===== config.mk =====
export PLATFORM = asap7
export DESIGN_NAME = l2_request_arbiter
export DESIGN_NICKNAME = d
export VERILOG_FILES = /design/src/rtl/l2_request_arbiter.sv
export SDC_FILE = /design/constraint.sdc
export NUM_CORES = 1
export LEC_CHECK = 0
export ABC_AREA = 1
export BUFFER_PORTS_ARGS = -buffer_cell BUFx2_ASAP7_75t_R
export CAP_MARGIN = 0
export CORE_AREA = 1 1 27.6 27.8
export CORNER = TC
export CTS_BUF_LIST = BUFx8_ASAP7_75t_R
export DETAILED_ROUTE_END_ITERATION = 7
export DIE_AREA = 0 0 28.6 28.8
export PLACE_DENSITY = 0.61
export SYNTH_ARGS = -nofsm -noshare
export SYNTH_HDL_FRONTEND = slang
export SYNTH_SLANG_ARGS = --single-unit
export TNS_END_PERCENT = 20

===== constraint.sdc =====
# times in ps, capacitances in fF
create_clock -name clk -period 260 [get_ports clk]
set_clock_uncertainty 10 [all_clocks]
set_input_delay 52 -clock clk [delete_from_list [all_inputs] [get_ports clk]]
set_output_delay 52 -clock clk [all_outputs]
set_load 2 [all_outputs]

===== src/rtl/l2_request_arbiter.sv =====
// Shares the single L2 port between the L1 I-cache and the L1 D-cache.
// One grant at a time, held until L2 responds, then a one-cycle release gap.
module l2_request_arbiter #(
  parameter int MEM_PRIORITY = 0,
  parameter int TIMEOUT      = 255
) (
  input  logic         clk,
  input  logic         reset_n,
  input  logic [15:0]  IF_address,
  input  logic         IF_read,
  input  logic         IF_write,
  input  logic [127:0] IF_wdata,
  input  logic [15:0]  MEM_address,
  input  logic         MEM_read,
  input  logic         MEM_write,
  input  logic [127:0] MEM_wdata,
  output logic         l2i_resp,
  output logic [127:0] l2i_rdata,
  output logic         l2d_resp,
  output logic [127:0] l2d_rdata,
  output logic [15:0]  l2_address,
  output logic         l2_read,
  output logic         l2_write,
  output logic [127:0] l2_wdata,
  input  logic         l2_resp,
  input  logic [127:0] l2_rdata,
  output logic         l2_timeout
);

  typedef enum logic [1:0] {IDLE, SERVE_IF, SERVE_MEM, RELEASE} state_t;

  localparam logic [7:0] TO_LIMIT = (TIMEOUT > 255) ? 8'd255 : 8'(TIMEOUT);
  localparam bit         TO_EN    = (TIMEOUT != 0);

  state_t       state_q, state_d;
  logic         last_mem_q, last_mem_d;
  logic [7:0]   wait_cnt_q, wait_cnt_d;
  logic         timeout_q, timeout_d;
  logic [127:0] irdata_q, irdata_d;
  logic [127:0] drdata_q, drdata_d;

  logic req_if, req_mem, grant_mem;

  assign req_if  = IF_read | IF_write;
  assign req_mem = MEM_read | MEM_write;
  // On a tie MEM wins under fixed priority, otherwise the side that was not served last.
  assign grant_mem = req_mem & (~req_if | (MEM_PRIORITY != 0) | ~last_mem_q);

  always_ff @(posedge clk) begin
    if (!reset_n) begin
      state_q    <= IDLE;
      last_mem_q <= 1'b1;
      wait_cnt_q <= 8'd0;
      timeout_q  <= 1'b0;
      irdata_q   <= '0;
      drdata_q   <= '0;
    end else begin
      state_q    <= state_d;
      last_mem_q <= last_mem_d;
      wait_cnt_q <= wait_cnt_d;
      timeout_q  <= timeout_d;
      irdata_q   <= irdata_d;
      drdata_q   <= drdata_d;
    end
  end

  always_comb begin
    state_d    = state_q;
    last_mem_d = last_mem_q;
    wait_cnt_d = wait_cnt_q;
    timeout_d  = timeout_q;
    unique case (state_q)
      IDLE: begin
        if (req_if || req_mem) begin
          state_d    = grant_mem ? SERVE_MEM : SERVE_IF;
          last_mem_d = grant_mem;
          wait_cnt_d = 8'd0;
        end
      end
      SERVE_IF, SERVE_MEM: begin
        if (l2_resp) begin
          state_d = RELEASE;
        end else if (wait_cnt_q != 8'hFF) begin
          wait_cnt_d = wait_cnt_q + 8'd1;
        end
        if (TO_EN && (wait_cnt_d == TO_LIMIT)) begin
          timeout_d = 1'b1;
        end
      end
      RELEASE: state_d = IDLE;
      default: state_d = IDLE;
    endcase
  end

  // Datapath to L2 and back to the granted requester; a write on the same cycle masks the read.
  always_comb begin
    l2_address = 16'd0;
    l2_wdata   = '0;
    l2_read    = 1'b0;
    l2_write   = 1'b0;
    l2i_resp   = 1'b0;
    l2d_resp   = 1'b0;
    irdata_d   = irdata_q;
    drdata_d   = drdata_q;
    unique case (state_q)
      SERVE_IF: begin
        l2_address = IF_address;
        l2_wdata   = IF_wdata;
        l2_write   = IF_write;
        l2_read    = IF_read & ~IF_write;
        if (l2_resp) begin
          l2i_resp = 1'b1;
          irdata_d = l2_rdata;
        end
      end
      SERVE_MEM: begin
        l2_address = MEM_address;
        l2_wdata   = MEM_wdata;
        l2_write   = MEM_write;
        l2_read    = MEM_read & ~MEM_write;
        if (l2_resp) begin
          l2d_resp = 1'b1;
          drdata_d = l2_rdata;
        end
      end
      default: ;
    endcase
  end

  assign l2i_rdata  = l2i_resp ? l2_rdata : irdata_q;
  assign l2d_rdata  = l2d_resp ? l2_rdata : drdata_q;
  assign l2_timeout = timeout_q;

endmodule


# Word-level counts from Yosys, hierarchy flattened
# Cells that the tools add are included.
[word_totals]
ff_bits = 268
out_inout_bits = 405
[op_classes]
n_reduce_logical = 10
bitwise_logic = 10
n_addsub = 1
mux = 18
n_eq_ne = 7
[ops]
columns = ["operator", "count"]
rows = [
  ["$mux W128", 2],
  ["$pmux W128 S2", 1],
  ["$mux W8", 4],
  ["$pmux W16 S2", 1],
  ["$pmux W8 S2", 1],
  ["$reduce_and A2 Y1", 6],
  ["$add A8 B1 Y8 const B", 1],
  ["$eq A8 B8 Y1 const B", 1],
  ["$ne A8 B8 Y1 const B", 1],
  ["$mux W2", 3],
  ["$pmux W2 S3", 1],
  ["$eq A2 B2 Y1 const B", 2],
  ["$ne A2 B2 Y1 const B", 2],
  ["$not A1 Y1", 4],
  ["$pmux W1 S2", 2],
  ["$and A1 B1 Y1", 3],
  ["$mux W1", 3],
  ["$or A1 B1 Y1", 3],
  ["$eq A2 B1 Y1 const B", 1],
  ["$logic_not A2 Y1", 1],
  ["$reduce_bool A2 Y1", 1],
  ["$reduce_or A2 Y1", 1],
  ["$logic_or A1 B1 Y1", 1],
]

# Depth between registers and ports, before layout
# Gate-level depths: netlist of run 1.
[logic_depth]
ltp_word = 7
depth_mapped = 8
depth_no_buf = 7

# Worst setup path before layout of run 1
# Ideal clock, no wire load.
[synth_timing]
path_kind = "register to output"
from = "register state_q[1]"
to = "output port l2d_rdata[100]"
required_ps = 198.0
arrival_ps = 222.1
stages_incl_launch_ff = 8
slack_ps = -24.1
cell_sequence = "DFFHQNx1 -> INVx2 -> NAND2x2 -> NOR2x2 -> BUFx12f -> BUFx12f -> NOR2x1 -> AO21x2"
[synth_via]
elab_chain_len = 3
[synth_rtl]
columns = ["element", "line", "text"]
rows = [
  ["start, declared", "35", "state_t state_q, state_d;"],
  ["start signal, assigned", "58", "state_q <= state_d;"],
  ["$eq A2 B2 Y1", "105", "unique case (state_q)"],
  ["$mux W1", "105", ""],
  ["$mux W128", "131", "assign l2d_rdata = l2d_resp ? l2_rdata : drdata_q;"],
  ["end, declared", "20", "output logic [127:0] l2d_rdata,"],
]
# No other way between the ends.

# Final worst setup path of run 1
[layout_timing]
from = "register state_q[0]"
to = "output port l2_read"
[layout_via]
elab_chain_len = 2
[layout_rtl]
columns = ["element", "line", "text"]
rows = [
  ["$eq A2 B2 Y1 / $eq A2 B1 Y1 (equally long branches)", "105", ""],
  ["$pmux W1 S2 *", "105", ""],
  ["end, declared", "22", "output logic l2_read,"],
]
# Every way passes the cells marked *; elsewhere a longest branch is shown, timed or not.

==> results of run 1 <==
## area by class of cell
class,count,area [µm²]
Fill cell,3457,399
Multi-Input combinational cell,993,111
Timing Repair Buffer,1155,97.9
Sequential cell,268,78.1
Clock buffer,44,7.70
Tap cell,246,7.17
Inverter,22,1.02
Clock inverter,16,0.889
## state kept, by name, indices dropped and copies added (netlist names)
| register | cells |
|---|---|
| drdata_q | 128 |
| irdata_q | 128 |
| l2_timeout | 1 |
| last_mem_q | 1 |
| state_q | 2 |
| wait_cnt_q | 8 |
## final timing paths
kind,slack (ps),cells after the start,start,end
hold / removal,6,3,l2_rdata[73],irdata_q[73]$_SDFFE_PN0P_
hold reg to reg,44,1,l2_timeout$_SDFFE_PN0P_,l2_timeout$_SDFFE_PN0P_
setup / recovery,-142,6,state_q[0]$_SDFFE_PN0P_,l2_read
setup reg to reg,-36,9,state_q[1]$_SDFFE_PN0P_,irdata_q[29]$_SDFFE_PN0P_
## cells in the final DEF (no fill, tap or decap), types with 2 or more instances in the layout
master	netlist	routed
BUFx8	0	45
AND2x4	203	203
XOR2x2	2	2
BUFx6f	8	38
AOI21x1	5	5
NOR3x1	2	2
BUFx3	12	299
OA21x2	8	8
NAND2x2	2	2
DFFHQNx1	268	268
AO21x1	26	26
NOR2x2	2	15
NAND3x1	3	3
INVx3	0	2
OR3x1	2	2
BUFx4f	11	5
AND2x2	61	61
INVx1	20	27
INVx2	2	8
AOI22x1	2	2
BUFx12f	23	33
OAI21x1	4	4
NOR2x1	272	259
BUFx2	63	778
NAND2x1	9	9
AO22x1	145	145
AO21x2	238	238
## timing repair
action	in CTS	in global routing
cloned	14	3
setup buffers	3	9
hold buffers	13	6
gates resized for setup	117	40
hold endpoints to repair	16	6
pin swaps	0	0
endpoints found under the setup margin	642	665
## stage by stage
stage	area, µm²	std cells
after global routing	304	2744
after floorplan	204	1400
after detailed placement	285	2636
after global placement	285	2636
after CTS	301	2726
final	304	2744
## synth_stat cells (2+ instances only)
cell,count
AND2x4,203
INVx2,2
AOI22x1,2
BUFx2,63
AOI21x1,5
BUFx3,12
NOR3x1,2
AO21x1,26
NAND3x1,3
XOR2x2,2
OA21x2,8
AO21x2,238
OAI21x1,4
BUFx6f,8
AND2x2,61
NAND2x2,2
NOR2x2,2
AO22x1,145
OR3x1,2
DFFHQNx1,268
NOR2x1,272
NAND2x1,9
BUFx12f,23
BUFx4f,11
INVx1,20
## power by group
part	internal (mW)	switching (mW)	total [mW]	leakage, nW
clock	0.586	0.459	1.04	11.2
combinational	1.93	1.73	3.66	287
sequential	1.52	0.0754	1.59	59.2
## cell families (layout without fill, tap and decap cells)
logic type | Yosys count | after routing | synth area share
flops | 268 | 268 | 0.384
buf+inv | 139 | 1237 | 0.0744
xor+xnor | 3 | 3 | 0.00237
compound gates | 431 | 431 | 0.237
simple gates | 559 | 559 | 0.302
## worst max-delay path, stage by stage, from the launching register on
cell and delay [ps]:
DFFHQNx1 61, BUFx6f 25, NAND2x2 17, INVx2 27, BUFx12f 32, AO32x1 48
BUFx2 23
## metal layers
layer	global-route usage	wire, µm	up-vias
M1	-	-	6827
M5	0.0509	679	10
M4	0.0870	1460	544
M3	0.164	2750	1600
M6	0.00231	18	2
M2	0.245	2950	9300
M7	0.000678	5	-
==> impl_metrics.ini, run 1 <==
[finish]
fin_util = 0.432
final_nets = 2899
syn2layout_area_growth_pct = 49.4
antenna_cells = 0
drive_above_1_share = 0.697

[place]
place_hpwl_um = 6430
numPortBuffers = 827
gp_congestion = 0.694
place_worst_setup_slack_ps = -57.8

[timing]
layout_min_cycle_time_ps = 402
hold_viol_final = 0
holdWs_ps = 6.05
fmax_mhz = 2490
fin_ws_ps = -142
post-route-period-util = 1.55
tightest_slew_ps = 97.3
setup_tns_ps = -57316
grt_setup_unrepaired = true
finalMaxSlewViolations = 0
slew_headroom = 0.696
setup_viol = 651

[floorplanning]
initial_core_util = 0.289
core_area_um2 = 703
die_area_um2 = 824
num_rows = 98
die_w_um = 28.6
ioPinCount = 828
die_y_um = 28.8

[worst_setup_path]
end_kind = output pin
cp_max_fo = 62
cp.arrival_ps = 340
critPathLaunchType = flip-flop
crit_type = flip-flop to output pin
cp.required_ps = 198

[clocking]
cts_inserted_buffers = 36
clockBufferDepth = 3
path_clk_slew_ps = 14
htreeDepth = 2
cts_tree = built
worstSkewPairLatency_ps = 81
cts_root_buf = BUFx8
clock-sinks = 268

[flow_run]
maxCapViolCount = 0

[global_route]
overflow = 0
grt_pass1_wl_um = 10900
gr-usage-all-layers = 0.109
grt_pass1_vias = 17300
grt_max_degree = 63

[drt]
wire_per_inst_um = 2.87
wl_um = 7870
drc_errors = 0
antenna_left = 0
dr_total_vias = 18300
drt-initial-drc-count = 331
first_pass_iters = 4
viasPerCell = 6.66

[synthesis]
synth_top_area_share = 0.384
synth.avg_cell_area_um2 = 0.145
yosys.area.top_type = DFFHQNx1
synth-seq-cells = 268
yosysWarnings = 1
synth-main-ff-cell = DFFHQNx1
synthArstFlopShare = 0
synth_area_um2 = 203
yosysSeqAreaShare = 0.384
synthCells = 1400
synth_area_leaders = DFFHQNx1 38%, AND2x4 15%, AO21x2 12%
yosysUniqueCellTypes = 32
synthesis.nets = 1823

[worst_hold_path]
worstHoldPathType = input port to flip-flop

[pwr]
power_density_nw_per_um2 = 20800
power.total_mw = 6.30
ir_drop_v = 0.00808
p_leak_nw = 358

[status]
violations = negative setup slack
status = finished with violations
(Power assumes the default switching activity.)
==> inputs of run 2 (changes only) <==
--- a/config.mk
+++ b/config.mk
@@ -8,12 +8,12 @@
 export ABC_AREA = 1
 export BUFFER_PORTS_ARGS = -buffer_cell BUFx2_ASAP7_75t_R
 export CAP_MARGIN = 0
-export CORE_AREA = 1 1 27.6 27.8
+export CORE_AREA = 1 1 27.7 27.9
 export CORNER = TC
 export CTS_BUF_LIST = BUFx8_ASAP7_75t_R
 export DETAILED_ROUTE_END_ITERATION = 7
-export DIE_AREA = 0 0 28.6 28.8
-export PLACE_DENSITY = 0.61
+export DIE_AREA = 0 0 28.7 28.9
+export PLACE_DENSITY = 0.59
 export SYNTH_ARGS = -nofsm -noshare
 export SYNTH_HDL_FRONTEND = slang
 export SYNTH_SLANG_ARGS = --single-unit
==> constraint.sdc (replaced) <==
# times in ps, capacitances in fF
create_clock -name clk -period 440 [get_ports clk]
set_clock_uncertainty 10 [all_clocks]
set_input_delay 88 -clock clk [delete_from_list [all_inputs] [get_ports clk]]
set_output_delay 88 -clock clk [all_outputs]
set_load 2 [all_outputs]
==> run 2 against run 1 <==
Against the previous run: the flow now finishes without violations; combinational power shrank 48%; count of clock-buffer cells in the layout fell by 3; routed wire length is 4.0% lower; cell area decreased by 7.7%; die area grew 0.70%; power decreased by 46%; setup slack better by 140 ps; sequential cell count unchanged; core utilization is 3.8 points lower; sequential share of layout area grew 2.1 points; first-iteration DRC count grew 0.91%; cell count down 9.3%.
==> impl_metrics.ini, run 2 (synthesis gave the netlist of run 1 again) <==
[timing]
fin_ws_ps = 0.874
setup_tns_ps = 0
slew_headroom = 0.382
layout_min_cycle_time_ps = 439
post-route-period-util = 0.998
hold_viol_final = 0
setup_viol = 0
grt_setup_unrepaired = true
fmax_mhz = 2280
tightest_slew_ps = 198
finalMaxSlewViolations = 0

[drt]
drt-initial-drc-count = 334
wl_m3_um = 2450
wl_m4_um = 1480
dr_total_vias = 17100
antenna_left = 0
wire_per_inst_um = 3.03
drc_errors = 0
wl_m2_um = 2910
wl_um = 7550
first_pass_iters = 4
viasPerCell = 6.89

[finish]
fin_util = 0.394
stdcell_count = 2489
antenna_cells = 0
fill_cells = 3424
final_cell_mix = 768 x BUFx2, 268 x DFFHQNx1, 265 x NOR2x1
largest_registers = drdata_q (128), irdata_q (128), wait_cnt_q (8)
final_nets = 2648
layout_commonest_cell = BUFx2
syn2layout_area_growth_pct = 37.9
design_area_um2 = 280
drive_above_1_share = 0.660

[global_route]
grt_pass1_vias = 16200
grt_max_degree = 81
gr-usage-all-layers = 0.102
overflow = 0
grt_pass1_wl_um = 10400

[worst_setup_path]
cp_max_fo = 21
worst-r2r-cell-count = 9
reg2reg_from = state_q[1]$_SDFFE_PN0P_
cp.arrival_ps = 341
crit_type = flip-flop to output pin
end_kind = output pin
r2r_slack_ps = 137
critPathLaunchType = flip-flop
cp-startpoint = state_q[1]$_SDFFE_PN0P_
cp.required_ps = 342
cp_cell_sequence = BUFx3, NAND2x2, NOR2x2, BUFx10, BUFx12f, NOR2x1, AO21x2, BUFx2
endpoint = l2i_rdata[46]
cpPeakStageDelay_ps = 61
slowest_stage = DFFHQNx1
worstReg2RegEnd = wait_cnt_q[1]$_SDFFE_PN0P_

[pwr]
power_density_nw_per_um2 = 12200
ir_drop_v = 0.00426
clkPwrFrac = 0.170
combPwrFrac = 0.557
p_leak_nw = 317
power_switching_mw = 1.27
p_sw_frac = 0.371
p_int_mw = 2.16
seqPwrFrac = 0.274

[place]
placed_area_um2 = 263
place_worst_setup_slack_ps = 29.9
place_hpwl_um = 6090
numPortBuffers = 827
dp.cells = 2408
gp_congestion = 0.677

[worst_hold_path]
hold-path-cell-count = 3
worstHoldPathType = input port to flip-flop

[flow_run]
maxCapViolCount = 0

[floorplanning]
initial_core_util = 0.286
die_y_um = 28.9
num_rows = 99
die_area_um2 = 829
die_w_um = 28.7
ioPinCount = 828
core_area_um2 = 712

[clocking]
cts_root_buf = BUFx8
cts_inserted_buffers = 34
path_clk_slew_ps = 14
cts_tree = built
clockBufferDepth = 3
cts_hold_buffers = 0
htreeDepth = 2
clock-sinks = 268
worstSkewPairLatency_ps = 81

[status]
status = finished, final reports clean
run 2: cell types whose count changed in the layout (fill, tap and decap cells not counted), sizes merged:
| cell | previous run | this run |
|---|---|---|
| BUF | 1199 | 947 |
| INV | 38 | 33 |
run 2: how the worst min path moves through the flow:
| stage | from | end | slack (ps) |
|---|---|---|---|
| floorplan | last_mem_q$_SDFFE_PN1P_ | last_mem_q$_SDFFE_PN1P_ | 40 |
| global placement | last_mem_q$_SDFFE_PN1P_ | last_mem_q$_SDFFE_PN1P_ | 43 |
| detailed placement | last_mem_q$_SDFFE_PN1P_ | last_mem_q$_SDFFE_PN1P_ | 42 |
| CTS | l2_resp | state_q[1]$_SDFFE_PN0P_ | 32 |
| global route | l2_rdata[76] | drdata_q[76]$_SDFFE_PN0P_ | 32 |
| finish | l2_resp | state_q[1]$_SDFFE_PN0P_ | 37 |
run 2: metal layers:
layer / part of all wire / GRT usage
M7: 0 / 0
M6: 0.0045 / 0
M5: 0.089 / 0.0470
M4: 0.20 / 0.0951
M3: 0.32 / 0.142
M2: 0.39 / 0.235
run 2: power groups by stage:
stage                     Sequential, mW  Clock [mW]  Combinational (mW)
after CTS                          0.939       0.592                1.84
after floorplan                    0.961           0                1.20
after global routing               0.942       0.617                1.99
final                              0.939       0.582                1.91
after global placement             0.965           0                1.76
after detailed placement           0.965           0                1.76
run 2: worst max-delay path, delay by kind of cell, from the launching register on:
family / cells / cell delay (ps)
buffers and inverters: 4 / 113
AOI/OAI and AO/OA: 1 / 20
DFF: 1 / 61
and+or+nand+nor: 3 / 51
run 2: timing repair:
item / CTS / global route
endpoints found under the setup margin: 377 / 298
pin swaps: 2 / 5
gates cloned: 8 / 5
setup buffers: 11 / 5
endpoints found under the hold margin: 0 / 0
gates resized for setup: 46 / 129
run 2: through the flow:
step                      power [mW]  hold WS [ps]
after CTS                       3.37          32.1
after global placement          2.72          42.7
after global routing            3.54          32.3
after floorplan                 2.16          40.1
after detailed placement        2.72          42.0
final                           3.43          36.8
run 2: layout make-up:
class	count	area [µm²]	area share
Multi-Input combinational cell	993	110	0.394
Sequential cell	268	78.1	0.279
Timing Repair Buffer	906	75.7	0.270
Tap cell	248	7.23	0.0258
Clock buffer	41	7.17	0.0256
Inverter	22	1.06	0.00380
Clock inverter	11	0.612	0.00218
==> inputs of run 3 (changes only) <==
--- a/config.mk
+++ b/config.mk
@@ -13,6 +13,7 @@
 export CTS_BUF_LIST = BUFx8_ASAP7_75t_R
 export DETAILED_ROUTE_END_ITERATION = 7
 export DIE_AREA = 0 0 28.7 28.9
+export MAX_ROUTING_LAYER = M5
 export PLACE_DENSITY = 0.59
 export SYNTH_ARGS = -nofsm -noshare
 export SYNTH_HDL_FRONTEND = slang
==> run 3 against run 2 <==
Against the previous run: the flow now finishes with violations (max-slew violations, negative setup slack); cell area grew 1.7%; via count is 1.0% higher; global-route usage is 3.1 points higher; sequential share of layout area decreased by 0.46 points; sequential power about the same; hold slack got worse by 1.4 ps; first-iteration DRC count is 9.3% lower; non-clock buffer count up 24; fmax decreased by 0.24%; clock power is 4.6% higher; count of clock-buffer cells in the layout is 4 higher; critical path type unchanged; critical endpoint is now l2d_rdata[63].
==> impl_metrics.ini, run 3 (synthesis gave the netlist of run 1 again) <==
[status]
status = finished with violations
violations = max-slew violations, negative setup slack

[place]
dp.cells = 2412
placed_area_um2 = 263
gp_congestion = 0.796
place_hpwl_um = 6100
numPortBuffers = 827

[clocking]
cts_inserted_buffers = 35
path_clk_slew_ps = 14
cts_hold_buffers = 0
clockBufferDepth = 3
clock-sinks = 268
cts_root_buf = BUFx8
htreeDepth = 2
cts_tree = built
worstSkewPairLatency_ps = 80

[worst_setup_path]
worst-r2r-cell-count = 10
crit_type = flip-flop to output pin
cp_max_fo = 12
slowest_stage = DFFHQNx1
path_buf_inv = 5
worstReg2RegEnd = wait_cnt_q[1]$_SDFFE_PN0P_
cpPeakStageDelay_ps = 54
reg2reg_from = state_q[0]$_SDFFE_PN0P_
r2r_slack_ps = 118
cp_cell_sequence = BUFx3, INVx3, NAND2x2, NOR2x2, BUFx12f, BUFx6f, NOR2x1, AO21x2, BUFx2
cp.required_ps = 342
cp.arrival_ps = 342
critPathLaunchType = flip-flop
end_kind = output pin
cpLargestDelayFamily = buffers and inverters

[worst_hold_path]
worstHoldPathType = input port to flip-flop
worstHoldStart = l2_resp
hold-path-cell-count = 3
hold_end = state_q[1]$_SDFFE_PN0P_

[floorplanning]
ioPinCount = 828
die_area_um2 = 829
die_y_um = 28.9
die_w_um = 28.7
num_rows = 99
core_area_um2 = 712
initial_core_util = 0.286

[timing]
fmax_mhz = 2270
setup_tns_ps = -0.282
fin_ws_ps = -0.201
slew_headroom = -0.136
grt_setup_unrepaired = true
tightest_slew_ps = 364
post-route-period-util = 1.00
setup_viol = 2
hold_viol_final = 0
holdWs_ps = 35.4
layout_min_cycle_time_ps = 440
finalMaxSlewViolations = 37

[global_route]
grt_pass1_vias = 16100
grt_max_degree = 91
gr-usage-all-layers = 0.134
grt_pass1_wl_um = 10400
overflow = 0

[drt]
drt-initial-drc-count = 303
first_pass_iters = 4
viasPerCell = 6.87
wire_per_inst_um = 3.03
antenna_left = 0
dr_total_vias = 17300
wl_um = 7630
drc_errors = 0

[finish]
layout_commonest_cell = BUFx2
antenna_cells = 0
final_cell_mix = 746 x BUFx2, 268 x DFFHQNx1, 257 x NOR2x1
design_area_um2 = 285
stdcell_count = 2520
fill_cells = 3384
drive_above_1_share = 0.666
final_nets = 2673
syn2layout_area_growth_pct = 40.2
largest_registers = drdata_q (128), irdata_q (128), wait_cnt_q (8)

[pwr]
ir_drop_v = 0.00524
power_density_nw_per_um2 = 12400
power.total_mw = 3.54
p_leak_nw = 325

[flow_run]
maxCapViolCount = 0
-- run 3: stage by stage --
stage | setup slack, ps | util
after detailed placement | 24.2 | 0.370
after global placement | 24.7 | 0.370
after global routing | -17.6 | 0.401
after CTS | -0.879 | 0.390
after floorplan | 112 | -
final | -0.201 | 0.401
-- run 3: area by class of cell --
cell class | instances | area, µm² | share of cell area
clock buffers | 45 | 7.87 | 0.0276
clock inverters | 14 | 0.627 | 0.00220
inverters | 22 | 1.08 | 0.00378
multi-input cells | 993 | 111 | 0.389
flip-flops and latches | 268 | 78.1 | 0.274
well taps | 248 | 7.23 | 0.0254
repair buffers | 930 | 79.2 | 0.278
-- run 3: worst register-to-register path: cells and delay by family, from the launching register on --
family / cells / stage delay [ps]
buffers and inverters: 5 / 111
DFF: 1 / 57
AOI/OAI and AO/OA: 2 / 67
and+or+nand+nor: 3 / 65
-- run 3: worst max-delay path by stage --
| stage | start | end | depth (start not counted) |
|---|---|---|---|
| 2_1_floorplan | l2_resp | l2d_rdata[100] | 6 |
| 3_3_place_gp | l2_resp | l2i_rdata[24] | 8 |
| 3_5_place_dp | l2_resp | l2i_rdata[4] | 8 |
| 4_1_cts | state_q[1]$_SDFFE_PN0P_ | l2d_rdata[63] | 9 |
| 5_1_grt | state_q[1]$_SDFFE_PN0P_ | l2d_rdata[96] | 9 |
| 6_report | state_q[1]$_SDFFE_PN0P_ | l2d_rdata[63] | 9 |
-- run 3: report_power, final --
group          total (mW)  internal [mW]  switching (mW)  leakage (nW)
sequential          0.940          0.897          0.0422          59.2
combinational        2.00           1.00           0.994           255
clock               0.609          0.350           0.259          11.1
-- run 3: timing repair --
action                                  in CTS  in global routing
pin swaps                                    6                  3
gates cloned                                10                 13
setup buffers                               18                  8
endpoints found under the setup margin     370                325
gates resized for setup                     56                157
-- run 3: metal layers --
layer / vias up / track usage / routed length (µm)
M1: 6375 / - / -
M2: 8812 / 0.250 / 3090
M3: 1584 / 0.142 / 2490
M4: 547 / 0.0823 / 1380
M5: 0 / 0.0448 / 667
M6: 0 / - / 0
M7: - / - / 0
